--- src/rtl/demux_memoria_pkg.sv ---
// Shared definitions for the demux_memoria slice.
// Default widths and depth for the lane FIFOs, and the lane encoding of the selector.
package demux_memoria_pkg;

  localparam int DEF_DATA_W = 2;  // word width
  localparam int DEF_DEPTH  = 2;  // entries per lane FIFO (power of 2, >= 2)
  localparam int DEF_CNT_W  = 4;  // transition counter width

  localparam logic LANE0 = 1'b0;
  localparam logic LANE1 = 1'b1;

endpackage : demux_memoria_pkg

--- src/rtl/demux_memoria_fifo_carril.sv ---
// fifo_carril: one output lane of the demux.
// A DEPTH-entry FIFO plus a last-pushed-word register and a wrapping counter of
// 0->1 bit transitions between consecutive pushed words.
// Ports:
//   clk, reset_L  clock, asynchronous active-low reset
//   push, din     write din at the tail (ignored when full)
//   pop           advance the head (ignored when empty)
//   dout, valid   head word (0 when empty), lane not empty
//   full          lane cannot accept a word this cycle
//   count         transition counter, mod 2^CNT_W
module fifo_carril
  import demux_memoria_pkg::*;
#(
  parameter int DATA_W = DEF_DATA_W,
  parameter int DEPTH  = DEF_DEPTH,
  parameter int CNT_W  = DEF_CNT_W
) (
  input  logic              clk,
  input  logic              reset_L,
  input  logic              push,
  input  logic [DATA_W-1:0] din,
  input  logic              pop,
  output logic [DATA_W-1:0] dout,
  output logic              valid,
  output logic              full,
  output logic [CNT_W-1:0]  count
);

  localparam int AW = $clog2(DEPTH);
  localparam logic [AW:0] PTR_ONE = {{AW{1'b0}}, 1'b1};

  // Number of bit positions that go 0 -> 1 from prev to cur.
  function automatic logic [CNT_W-1:0] rise_count(input logic [DATA_W-1:0] prev,
                                                   input logic [DATA_W-1:0] cur);
    logic [CNT_W-1:0] sum;
    sum = {CNT_W{1'b0}};
    for (int i = 0; i < DATA_W; i++) begin
      sum = sum + CNT_W'(~prev[i] & cur[i]);
    end
    return sum;
  endfunction

  logic [DATA_W-1:0] mem_r [DEPTH];
  logic [AW:0]       wr_ptr_r;
  logic [AW:0]       rd_ptr_r;
  logic [DATA_W-1:0] prev_r;
  logic [CNT_W-1:0]  count_r;

  logic              empty_s;
  logic              full_s;
  logic              do_push_s;
  logic              do_pop_s;

  // Pointer compare: same index with differing wrap bit means full.
  always_comb begin
    empty_s   = (wr_ptr_r == rd_ptr_r);
    full_s    = (wr_ptr_r[AW] != rd_ptr_r[AW]) &&
                (wr_ptr_r[AW-1:0] == rd_ptr_r[AW-1:0]);
    // No bypass: a full lane refuses the push even if it pops this cycle.
    do_push_s = push & ~full_s;
    do_pop_s  = pop & ~empty_s;
  end

  // Storage array; contents need no reset since valid gates dout.
  always_ff @(posedge clk) begin
    if (do_push_s) begin
      mem_r[wr_ptr_r[AW-1:0]] <= din;
    end
  end

  // Read/write pointers.
  always_ff @(posedge clk or negedge reset_L) begin
    if (!reset_L) begin
      wr_ptr_r <= {(AW+1){1'b0}};
      rd_ptr_r <= {(AW+1){1'b0}};
    end else begin
      if (do_push_s) begin
        wr_ptr_r <= wr_ptr_r + PTR_ONE;
      end
      if (do_pop_s) begin
        rd_ptr_r <= rd_ptr_r + PTR_ONE;
      end
    end
  end

  // Previous accepted word and wrapping transition counter.
  always_ff @(posedge clk or negedge reset_L) begin
    if (!reset_L) begin
      prev_r  <= {DATA_W{1'b0}};
      count_r <= {CNT_W{1'b0}};
    end else if (do_push_s) begin
      prev_r  <= din;
      count_r <= count_r + rise_count(prev_r, din);
    end
  end

  // Head word is forced to zero when the lane is empty.
  always_comb begin
    if (empty_s) begin
      dout = {DATA_W{1'b0}};
    end else begin
      dout = mem_r[rd_ptr_r[AW-1:0]];
    end
  end

  assign valid = ~empty_s;
  assign full  = full_s;
  assign count = count_r;

endmodule : fifo_carril

--- src/rtl/demux_memoria.sv ---
// demux_memoria: routes an incoming word stream into one of two buffered lanes.
// Ports:
//   clk, reset_L              clock, asynchronous active-low reset
//   valid_in, selector, data_in   offered word and its destination lane
//   ready_in                  selected lane has room (combinational)
//   data_outN, valid_outN, popN   lane N head, not-empty flag, consumer pop
//   countN                    lane N 0->1 transition counter
//   drop_err                  sticky: a word was offered to a full lane
module demux_memoria
  import demux_memoria_pkg::*;
#(
  parameter int DATA_W = DEF_DATA_W,
  parameter int DEPTH  = DEF_DEPTH,
  parameter int CNT_W  = DEF_CNT_W
) (
  input  logic              clk,
  input  logic              reset_L,
  input  logic              valid_in,
  input  logic              selector,
  input  logic [DATA_W-1:0] data_in,
  output logic              ready_in,
  output logic [DATA_W-1:0] data_out0,
  output logic              valid_out0,
  input  logic              pop0,
  output logic [DATA_W-1:0] data_out1,
  output logic              valid_out1,
  input  logic              pop1,
  output logic [CNT_W-1:0]  count0,
  output logic [CNT_W-1:0]  count1,
  output logic              drop_err
);

  logic full0_s;
  logic full1_s;
  logic push0_s;
  logic push1_s;
  logic ready_s;
  logic drop_err_r;

  // Selector decode: readiness and push strobe follow the addressed lane only.
  always_comb begin
    push0_s = 1'b0;
    push1_s = 1'b0;
    ready_s = 1'b1;
    case (selector)
      LANE0: begin
        ready_s = ~full0_s;
        push0_s = valid_in & ~full0_s;
      end
      LANE1: begin
        ready_s = ~full1_s;
        push1_s = valid_in & ~full1_s;
      end
      default: begin
        ready_s = 1'b0;
      end
    endcase
  end

  // Sticky drop flag; only reset clears it.
  always_ff @(posedge clk or negedge reset_L) begin
    if (!reset_L) begin
      drop_err_r <= 1'b0;
    end else if (valid_in && !ready_s) begin
      drop_err_r <= 1'b1;
    end
  end

  fifo_carril #(.DATA_W(DATA_W), .DEPTH(DEPTH), .CNT_W(CNT_W)) u_carril0 (
    .clk     (clk),
    .reset_L (reset_L),
    .push    (push0_s),
    .din     (data_in),
    .pop     (pop0),
    .dout    (data_out0),
    .valid   (valid_out0),
    .full    (full0_s),
    .count   (count0)
  );

  fifo_carril #(.DATA_W(DATA_W), .DEPTH(DEPTH), .CNT_W(CNT_W)) u_carril1 (
    .clk     (clk),
    .reset_L (reset_L),
    .push    (push1_s),
    .din     (data_in),
    .pop     (pop1),
    .dout    (data_out1),
    .valid   (valid_out1),
    .full    (full1_s),
    .count   (count1)
  );

  assign ready_in = ready_s;
  assign drop_err = drop_err_r;

endmodule : demux_memoria

--- config.mk ---
export PLATFORM = ihp-sg13g2
export DESIGN_NAME = demux_memoria
export DESIGN_NICKNAME = d
export VERILOG_FILES = /design/src/rtl/demux_memoria_pkg.sv /design/src/rtl/demux_memoria_fifo_carril.sv /design/src/rtl/demux_memoria.sv
export SDC_FILE = /design/constraint.sdc
export NUM_CORES = 1
export LEC_CHECK = 0
export BUFFER_PORTS_ARGS = -buffer_cell sg13g2_buf_2
export CAP_MARGIN = 25
export CELL_PAD_IN_SITES_DETAIL_PLACEMENT = 2
export CELL_PAD_IN_SITES_GLOBAL_PLACEMENT = 2
export CORE_MARGIN = 17
export CORE_UTILIZATION = 30
export DETAILED_ROUTE_END_ITERATION = 10
export MAX_ROUTING_LAYER = Metal4
export PLACE_DENSITY = 0.73
export SLEW_MARGIN = 20
export SYNTH_ARGS = -nofsm -noshare
export SYNTH_HDL_FRONTEND = slang
export SYNTH_SLANG_ARGS = --single-unit
--- constraint.sdc ---
create_clock -name clk -period 1.3 [get_ports clk]
set_clock_uncertainty 0.15 [all_clocks]
set_input_delay 0.26 -clock clk [delete_from_list [all_inputs] [get_ports clk]]
set_output_delay 0.26 -clock clk [all_outputs]
set_load 0.02 [all_outputs]
==> results.json, run 1 <==
{
  "relSlewSlack": 0.914,
  "dp_hpwl_um": 3520,
  "power.leakage_nw": 306,
  "cp.required_ns": 0.89,
  "clkSinkCount": 29,
  "startpoint": "u_carril0.wr_ptr_r[1]",
  "nFillCells": 517,
  "drc": 0,
  "die_h_um": 125,
  "reg2reg_from": "u_carril0.rd_ptr_r[0]",
  "critPathMaxFanout": 3,
  "hp-class": "in2reg",
  "grt_pass1_vias": 1131,
  "io_buffers": 23,
  "worstPathCellList": "xor2_1, buf_1, nand2b_2, and2_2, buf_8",
  "n_antenna_cell": 0,
  "finalMaxSlewViolations": 0,
  "viasPerCell": 5.44,
  "drv_fanout": 0,
  "dr_total_vias": 1007,
  "tap_cells": 0,
  "clk_latency_ns": 0.21,
  "cts.clk_slew.worst_paths_ns": 0.04,
  "violations": "negative setup slack",
  "holdWs_ns": 0.0879,
  "final_nets": 192,
  "ant_nets": 0,
  "synth.most_common_cell": "dfrbpq_1",
  "peakVddDrop_v": 0.0117,
  "seq_area_frac_synth": 0.574,
  "io_pins": 24,
  "regArea_sq_um": 1430,
  "drive_above_1_share": 0.281,
  "yosysUniqueCellTypes": 24,
  "tightest_slew_ns": 0.217,
  "grt_antenna_before_repair": 0,
  "hold_violations": 0,
  "firstDrtPassIters": 4,
  "timing.rr.end": "u_carril0.count[1]",
  "synth-seq-cells": 29,
  "crit_end": "data_out0[0]",
  "place_congestion": 0.577,
  "track_usage": 0.0603,
  "synthTopCellsByCount": "dfrbpq_1 (29), xnor2_1 (15), mux2_1 (12)",
  "synth.cell_area_sq_um": 2480,
  "grt_pass1_wl_um": 7340,
  "p_per_area_nw_per_um2": 1390,
  "period_needed_ns": 1.36,
  "wire_per_inst_um": 25.1,
  "crit_path_start_kind": "register",
  "status": "finished, violations left",
  "setup_violations": 4,
  "r2r_cells": 7,
  "end_kind": "output port",
  "htreeDepth": 3,
  "finalCritPeriodShare": 1.04,
  "rows": 23,
  "die_w_um": 125,
  "cts-buffers-inserted": 9,
  "grt-ovfl-total": 0,
  "setup_tns_ns": -0.138,
  "reg2reg_slack_ns": 0.02,
  "start_util": 0.316,
  "multi_input_area_sq_um": 1040,
  "grt_max_degree": 9,
  "cpMaxStageDelayCell": "dfrbpq_2",
  "cap_violations": 0,
  "postLayoutSetupSlackWorst_ns": -0.0571,
  "die-area_sq_um": 15600,
  "yosysWarnings": 1,
  "max_clock_freq_mhz": 737,
  "coreArea_sq_um": 7850,
  "synth_top_area_frac": 0.574,
  "synth_top_cell_by_area": "dfrbpq_1",
  "cts_tree": "built",
  "critPathKind": "reg2out",
  "area_delta_synth_final_pct": 28.8,
  "synthCells": 115,
  "clockBufferDepth": 2,
  "drt_iter0_markers": 24,
  "synthFlopType": "dfrbpq_1",
  "wl_um": 4650,
  "synthTopCellsByArea": "dfrbpq_1 (57%), xnor2_1 (8.8%), mux2_1 (8.8%)",
  "rsz0062_at_grt": "yes",
  "fin_total_pwr_w": 0.00442,
  "worstPathArrival_ns": 0.95,
  "synth_area_per_cell_sq_um": 21.5,
  "cp_slowest_stage_delay_ns": 0.19,
  "postCtsHoldBufs": 0,
  "cts_root_buffer": "buf_4"
}
## worst min-delay path by stage
| stage | start | end | slack (ns) | cells after the start |
|---|---|---|---|---|
| 2_1_floorplan | u_carril0.wr_ptr_r[1] | u_carril0.wr_ptr_r[1] | 0.12 | 1 |
| 3_3_place_gp | u_carril1.count[3] | u_carril1.count[3] | 0.12 | 1 |
| 3_5_place_dp | u_carril1.count[3] | u_carril1.count[3] | 0.12 | 1 |
| 4_1_cts | pop0 | u_carril0.rd_ptr_r[0] | 0.08 | 3 |
| 5_1_grt | pop0 | u_carril0.rd_ptr_r[0] | 0.08 | 3 |
| 6_report | pop1 | u_carril1.rd_ptr_r[0] | 0.09 | 3 |
## cell families after synthesis
| family | synth area share |
|---|---|
| AO/OA/AOI/OAI | 0.0556 |
| XOR/XNOR | 0.135 |
| buffers and inverters | 0.00806 |
| flip-flops | 0.574 |
| multiplexers | 0.104 |
| other | 0.00293 |
| AND/OR/NAND/NOR | 0.121 |
## what timing repair did
item                                    CTS  global route
hold endpoints to repair                  0             0
gates cloned                              0             0
endpoints found under the setup margin    7             9
setup buffers                            14             7
resized for setup                        10             9
pin swaps                                 6             8
## layer usage
metal   global-route usage  vias up  wire length, um
Metal2               0.118      453             2780
Metal1                   -      548                -
Metal5                   -        -                0
Metal3              0.0622        6             1840
Metal4                   0        0               22
## flip-flops by register name (all words and copies together) (netlist names)
name	count
u_carril0.mem_r	4
u_carril0.count	4
u_carril0.wr_ptr_r	2
drop_err	1
u_carril1.wr_ptr_r	2
u_carril1.mem_r	4
u_carril1.count	4
u_carril0.prev_r	2
u_carril1.rd_ptr_r	2
u_carril0.rd_ptr_r	2
u_carril1.prev_r	2
## critical path, delay by kind of cell (launching register included)
kind	cells	cell delay (ns)
buffers and inverters	2	0.18
xor gates and xnor gates	1	0.14
DFF	1	0.19
and+or+nand+nor	2	0.23
## metrics by stage
| stage | utilization | area [sq um] | setup WS [ns] | cells |
|---|---|---|---|---|
| 4_1_cts | 0.396 | 3110 | -0.0792 | 182 |
| 2_1_floorplan | - | 2530 | 0.119 | 122 |
| 5_1_grt | 0.407 | 3190 | -0.144 | 185 |
| 3_3_place_gp | 0.359 | 2820 | 0.0771 | 156 |
| 6_report | 0.407 | 3190 | -0.0571 | 185 |
| 3_5_place_dp | 0.359 | 2820 | 0.0253 | 156 |
## area by class of cell
type / count / area share
sequential: 29 / 0.449
multi-input combinational: 82 / 0.326
timing repair buffer: 52 / 0.157
clock buffer: 9 / 0.0410
tie: 8 / 0.0182
clock inverter: 3 / 0.00512
inverter: 2 / 0.00341
## where the power goes
group	internal (W)	switching, W
Sequential	0.00184	0.000197
Combinational	0.00104	0.000866
Clock	0.000259	0.000217
Total	0.00314	0.00128
## layout by cell type (no fill, tap or decap), types with 4 or more instances in the layout
master	n
dfrbpq_2	7
buf_2	23
nand2_1	9
nand2b_1	6
buf_4	9
inv_1	5
xor2_1	8
buf_8	5
buf_1	24
a221oi_1	4
xnor2_1	15
nand3_1	5
mux2_1	12
tiehi	8
dfrbpq_1	22
No activity file was read; power rests on OpenSTA's default activity.
==> inputs of run 2 (changes only) <==
PLACE_DENSITY = unset   (was 0.73)
PLACE_DENSITY_LB_ADDON = 0.25   (was unset)
clock period = 1.8 ns   (was 1.3 ns; I/O delays follow)
==> run 2 against run 1 <==
The flow now finishes without violations. Clock-buffer cell count unchanged. Hold slack better by 0.037 ns. First-iteration DRC count grew 13%. Largest cell class unchanged. Largest power group unchanged. Highest routed layer unchanged.
==> results.json, run 2 (synthesis gave the netlist of run 1 again) <==
{
  "peakVddDrop_v": 0.00316,
  "finalMaxSlewViolations": 0,
  "die_w_um": 125,
  "drc": 0,
  "grt-ovfl-total": 0,
  "wirelength_metal2_um": 2300,
  "layout_commonest_cell": "dfrbpq_1",
  "final_nets": 170,
  "clockBufferDepth": 2,
  "cp_top_family": "simple AND/OR/NAND/NOR gates",
  "max_clock_freq_mhz": 639,
  "cap_violations": 0,
  "instances_no_fill": 163,
  "coreArea_sq_um": 7850,
  "tightest_slew_ns": 0.237,
  "worstPathArrival_ns": 1.05,
  "end_kind": "output port",
  "dr_total_vias": 903,
  "startpoint": "u_carril0.rd_ptr_r[0]",
  "grt_antenna_before_repair": 0,
  "grt_pass1_vias": 1039,
  "area_delta_synth_final_pct": 18.2,
  "drive_above_1_share": 0.233,
  "r2r_cells": 6,
  "clkSinkCount": 29,
  "finalCritPeriodShare": 0.869,
  "timing.rr.end": "u_carril1.mem_r[0][0]",
  "grt_max_degree": 9,
  "period_needed_ns": 1.56,
  "crit_path_start_kind": "register",
  "dr_wl_metal4_um": 52,
  "hold_violations": 0,
  "grt_pass1_wl_um": 6780,
  "setup_violations": 0,
  "status": "completed",
  "cts_tree": "built",
  "cp_num_buf_inv": 1,
  "p_per_area_nw_per_um2": 966,
  "crit_end": "data_out0[0]",
  "cp_slowest_stage_delay_ns": 0.25,
  "die_h_um": 125,
  "place_congestion": 0.557,
  "viasPerCell": 5.54,
  "hp-class": "reg2reg",
  "cts.clk_slew.worst_paths_ns": 0.04,
  "dp.cells": 147,
  "ant_nets": 0,
  "relSlewSlack": 0.906,
  "cpMaxStageDelayCell": "dfrbpq_1",
  "wire_per_inst_um": 26.0,
  "cp.required_ns": 1.29,
  "critPathMaxFanout": 5,
  "power.leakage_nw": 318,
  "die-area_sq_um": 15600,
  "drt_iter0_markers": 27,
  "dp_hpwl_um": 3220,
  "cts_root_buffer": "buf_4",
  "io_pins": 24,
  "nFillCells": 522,
  "path_depth": 4,
  "firstDrtPassIters": 4,
  "wl_um": 4240,
  "wl_metal3_um": 1880,
  "start_util": 0.316,
  "setup_tns_ns": 0,
  "clk_latency_ns": 0.21,
  "htreeDepth": 3,
  "worstPathCellList": "xnor2_1, nand2b_1, and2_1, buf_2",
  "rsz0062_at_grt": "no",
  "rows": 23,
  "reg2reg_slack_ns": 0.46,
  "drv_fanout": 0,
  "cts-buffers-inserted": 9,
  "min_from": "u_carril1.count[3]",
  "io_buffers": 23,
  "n_antenna_cell": 0,
  "fin_util": 0.373,
  "critPathKind": "reg2out",
  "tap_cells": 0,
  "routed.top_layer": "Metal4",
  "fin_total_pwr_w": 0.00283,
  "reg2reg_from": "u_carril1.rd_ptr_r[0]",
  "track_usage": 0.0572,
  "mostFrequentLayoutCells": "dfrbpq_1 (29), buf_2 (24), xnor2_1 (15)"
}
run 2: changes by cell type in the layout (fill, tap and decap cells not counted):
cell and delta:
buf_1 -18, dfrbpq_1 +7, dfrbpq_2 -7, buf_8 -5
and2_1 +1, and2_2 -1, buf_2 +1, nand2_1 +1
nand2_2 -1, nand2b_1 +1, nand2b_2 -1
run 2: per-stage QoR:
step	instance area, sq um	hold WS, ns	worst slack, ns
final	2930	0.125	0.236
after global routing	2930	0.143	0.0919
after detailed placement	2750	0.122	0.306
after global placement	2750	0.121	0.336
after floorplan	2530	0.118	0.534
after CTS	2900	0.131	0.0559
run 2: final cells by class:
type	count	area, sq um	share of cell area
tie cells	8	58.1	0.0198
multi-input cells	82	1030	0.352
inverters	2	10.9	0.00372
clock buffers	9	131	0.0446
repair buffers	30	261	0.0893
clock inverters	3	16.3	0.00558
flip-flops and latches	29	1420	0.485
run 2: where the power goes:
group	internal (W)	switching, W
registers	0.00132	0.000169
clock network	0.000187	0.000157
logic	0.000492	0.000506
run 2: worst min-delay path by stage:
stage                     cells past startpoint                     to  slack (ns)
after CTS                                     1     u_carril1.count[3]        0.13
after global routing                          1     u_carril1.count[3]        0.14
after global placement                        1               drop_err        0.12
final                                         1     u_carril1.count[3]        0.13
after detailed placement                      1     u_carril1.count[3]        0.12
after floorplan                               1  u_carril0.wr_ptr_r[1]        0.12
run 2: timing repair:
item | CTS | global route
setup buffers | 0 | 4
gates resized for setup | 0 | 0
hold buffers | 0 | 0
endpoints found under the setup margin | 0 | 1
run 2: layer usage:
metal / global-route usage / vias up
Metal5: - / -
Metal4: 0 / 0
Metal3: 0.0667 / 4
Metal2: 0.102 / 393
Metal1: - / 506
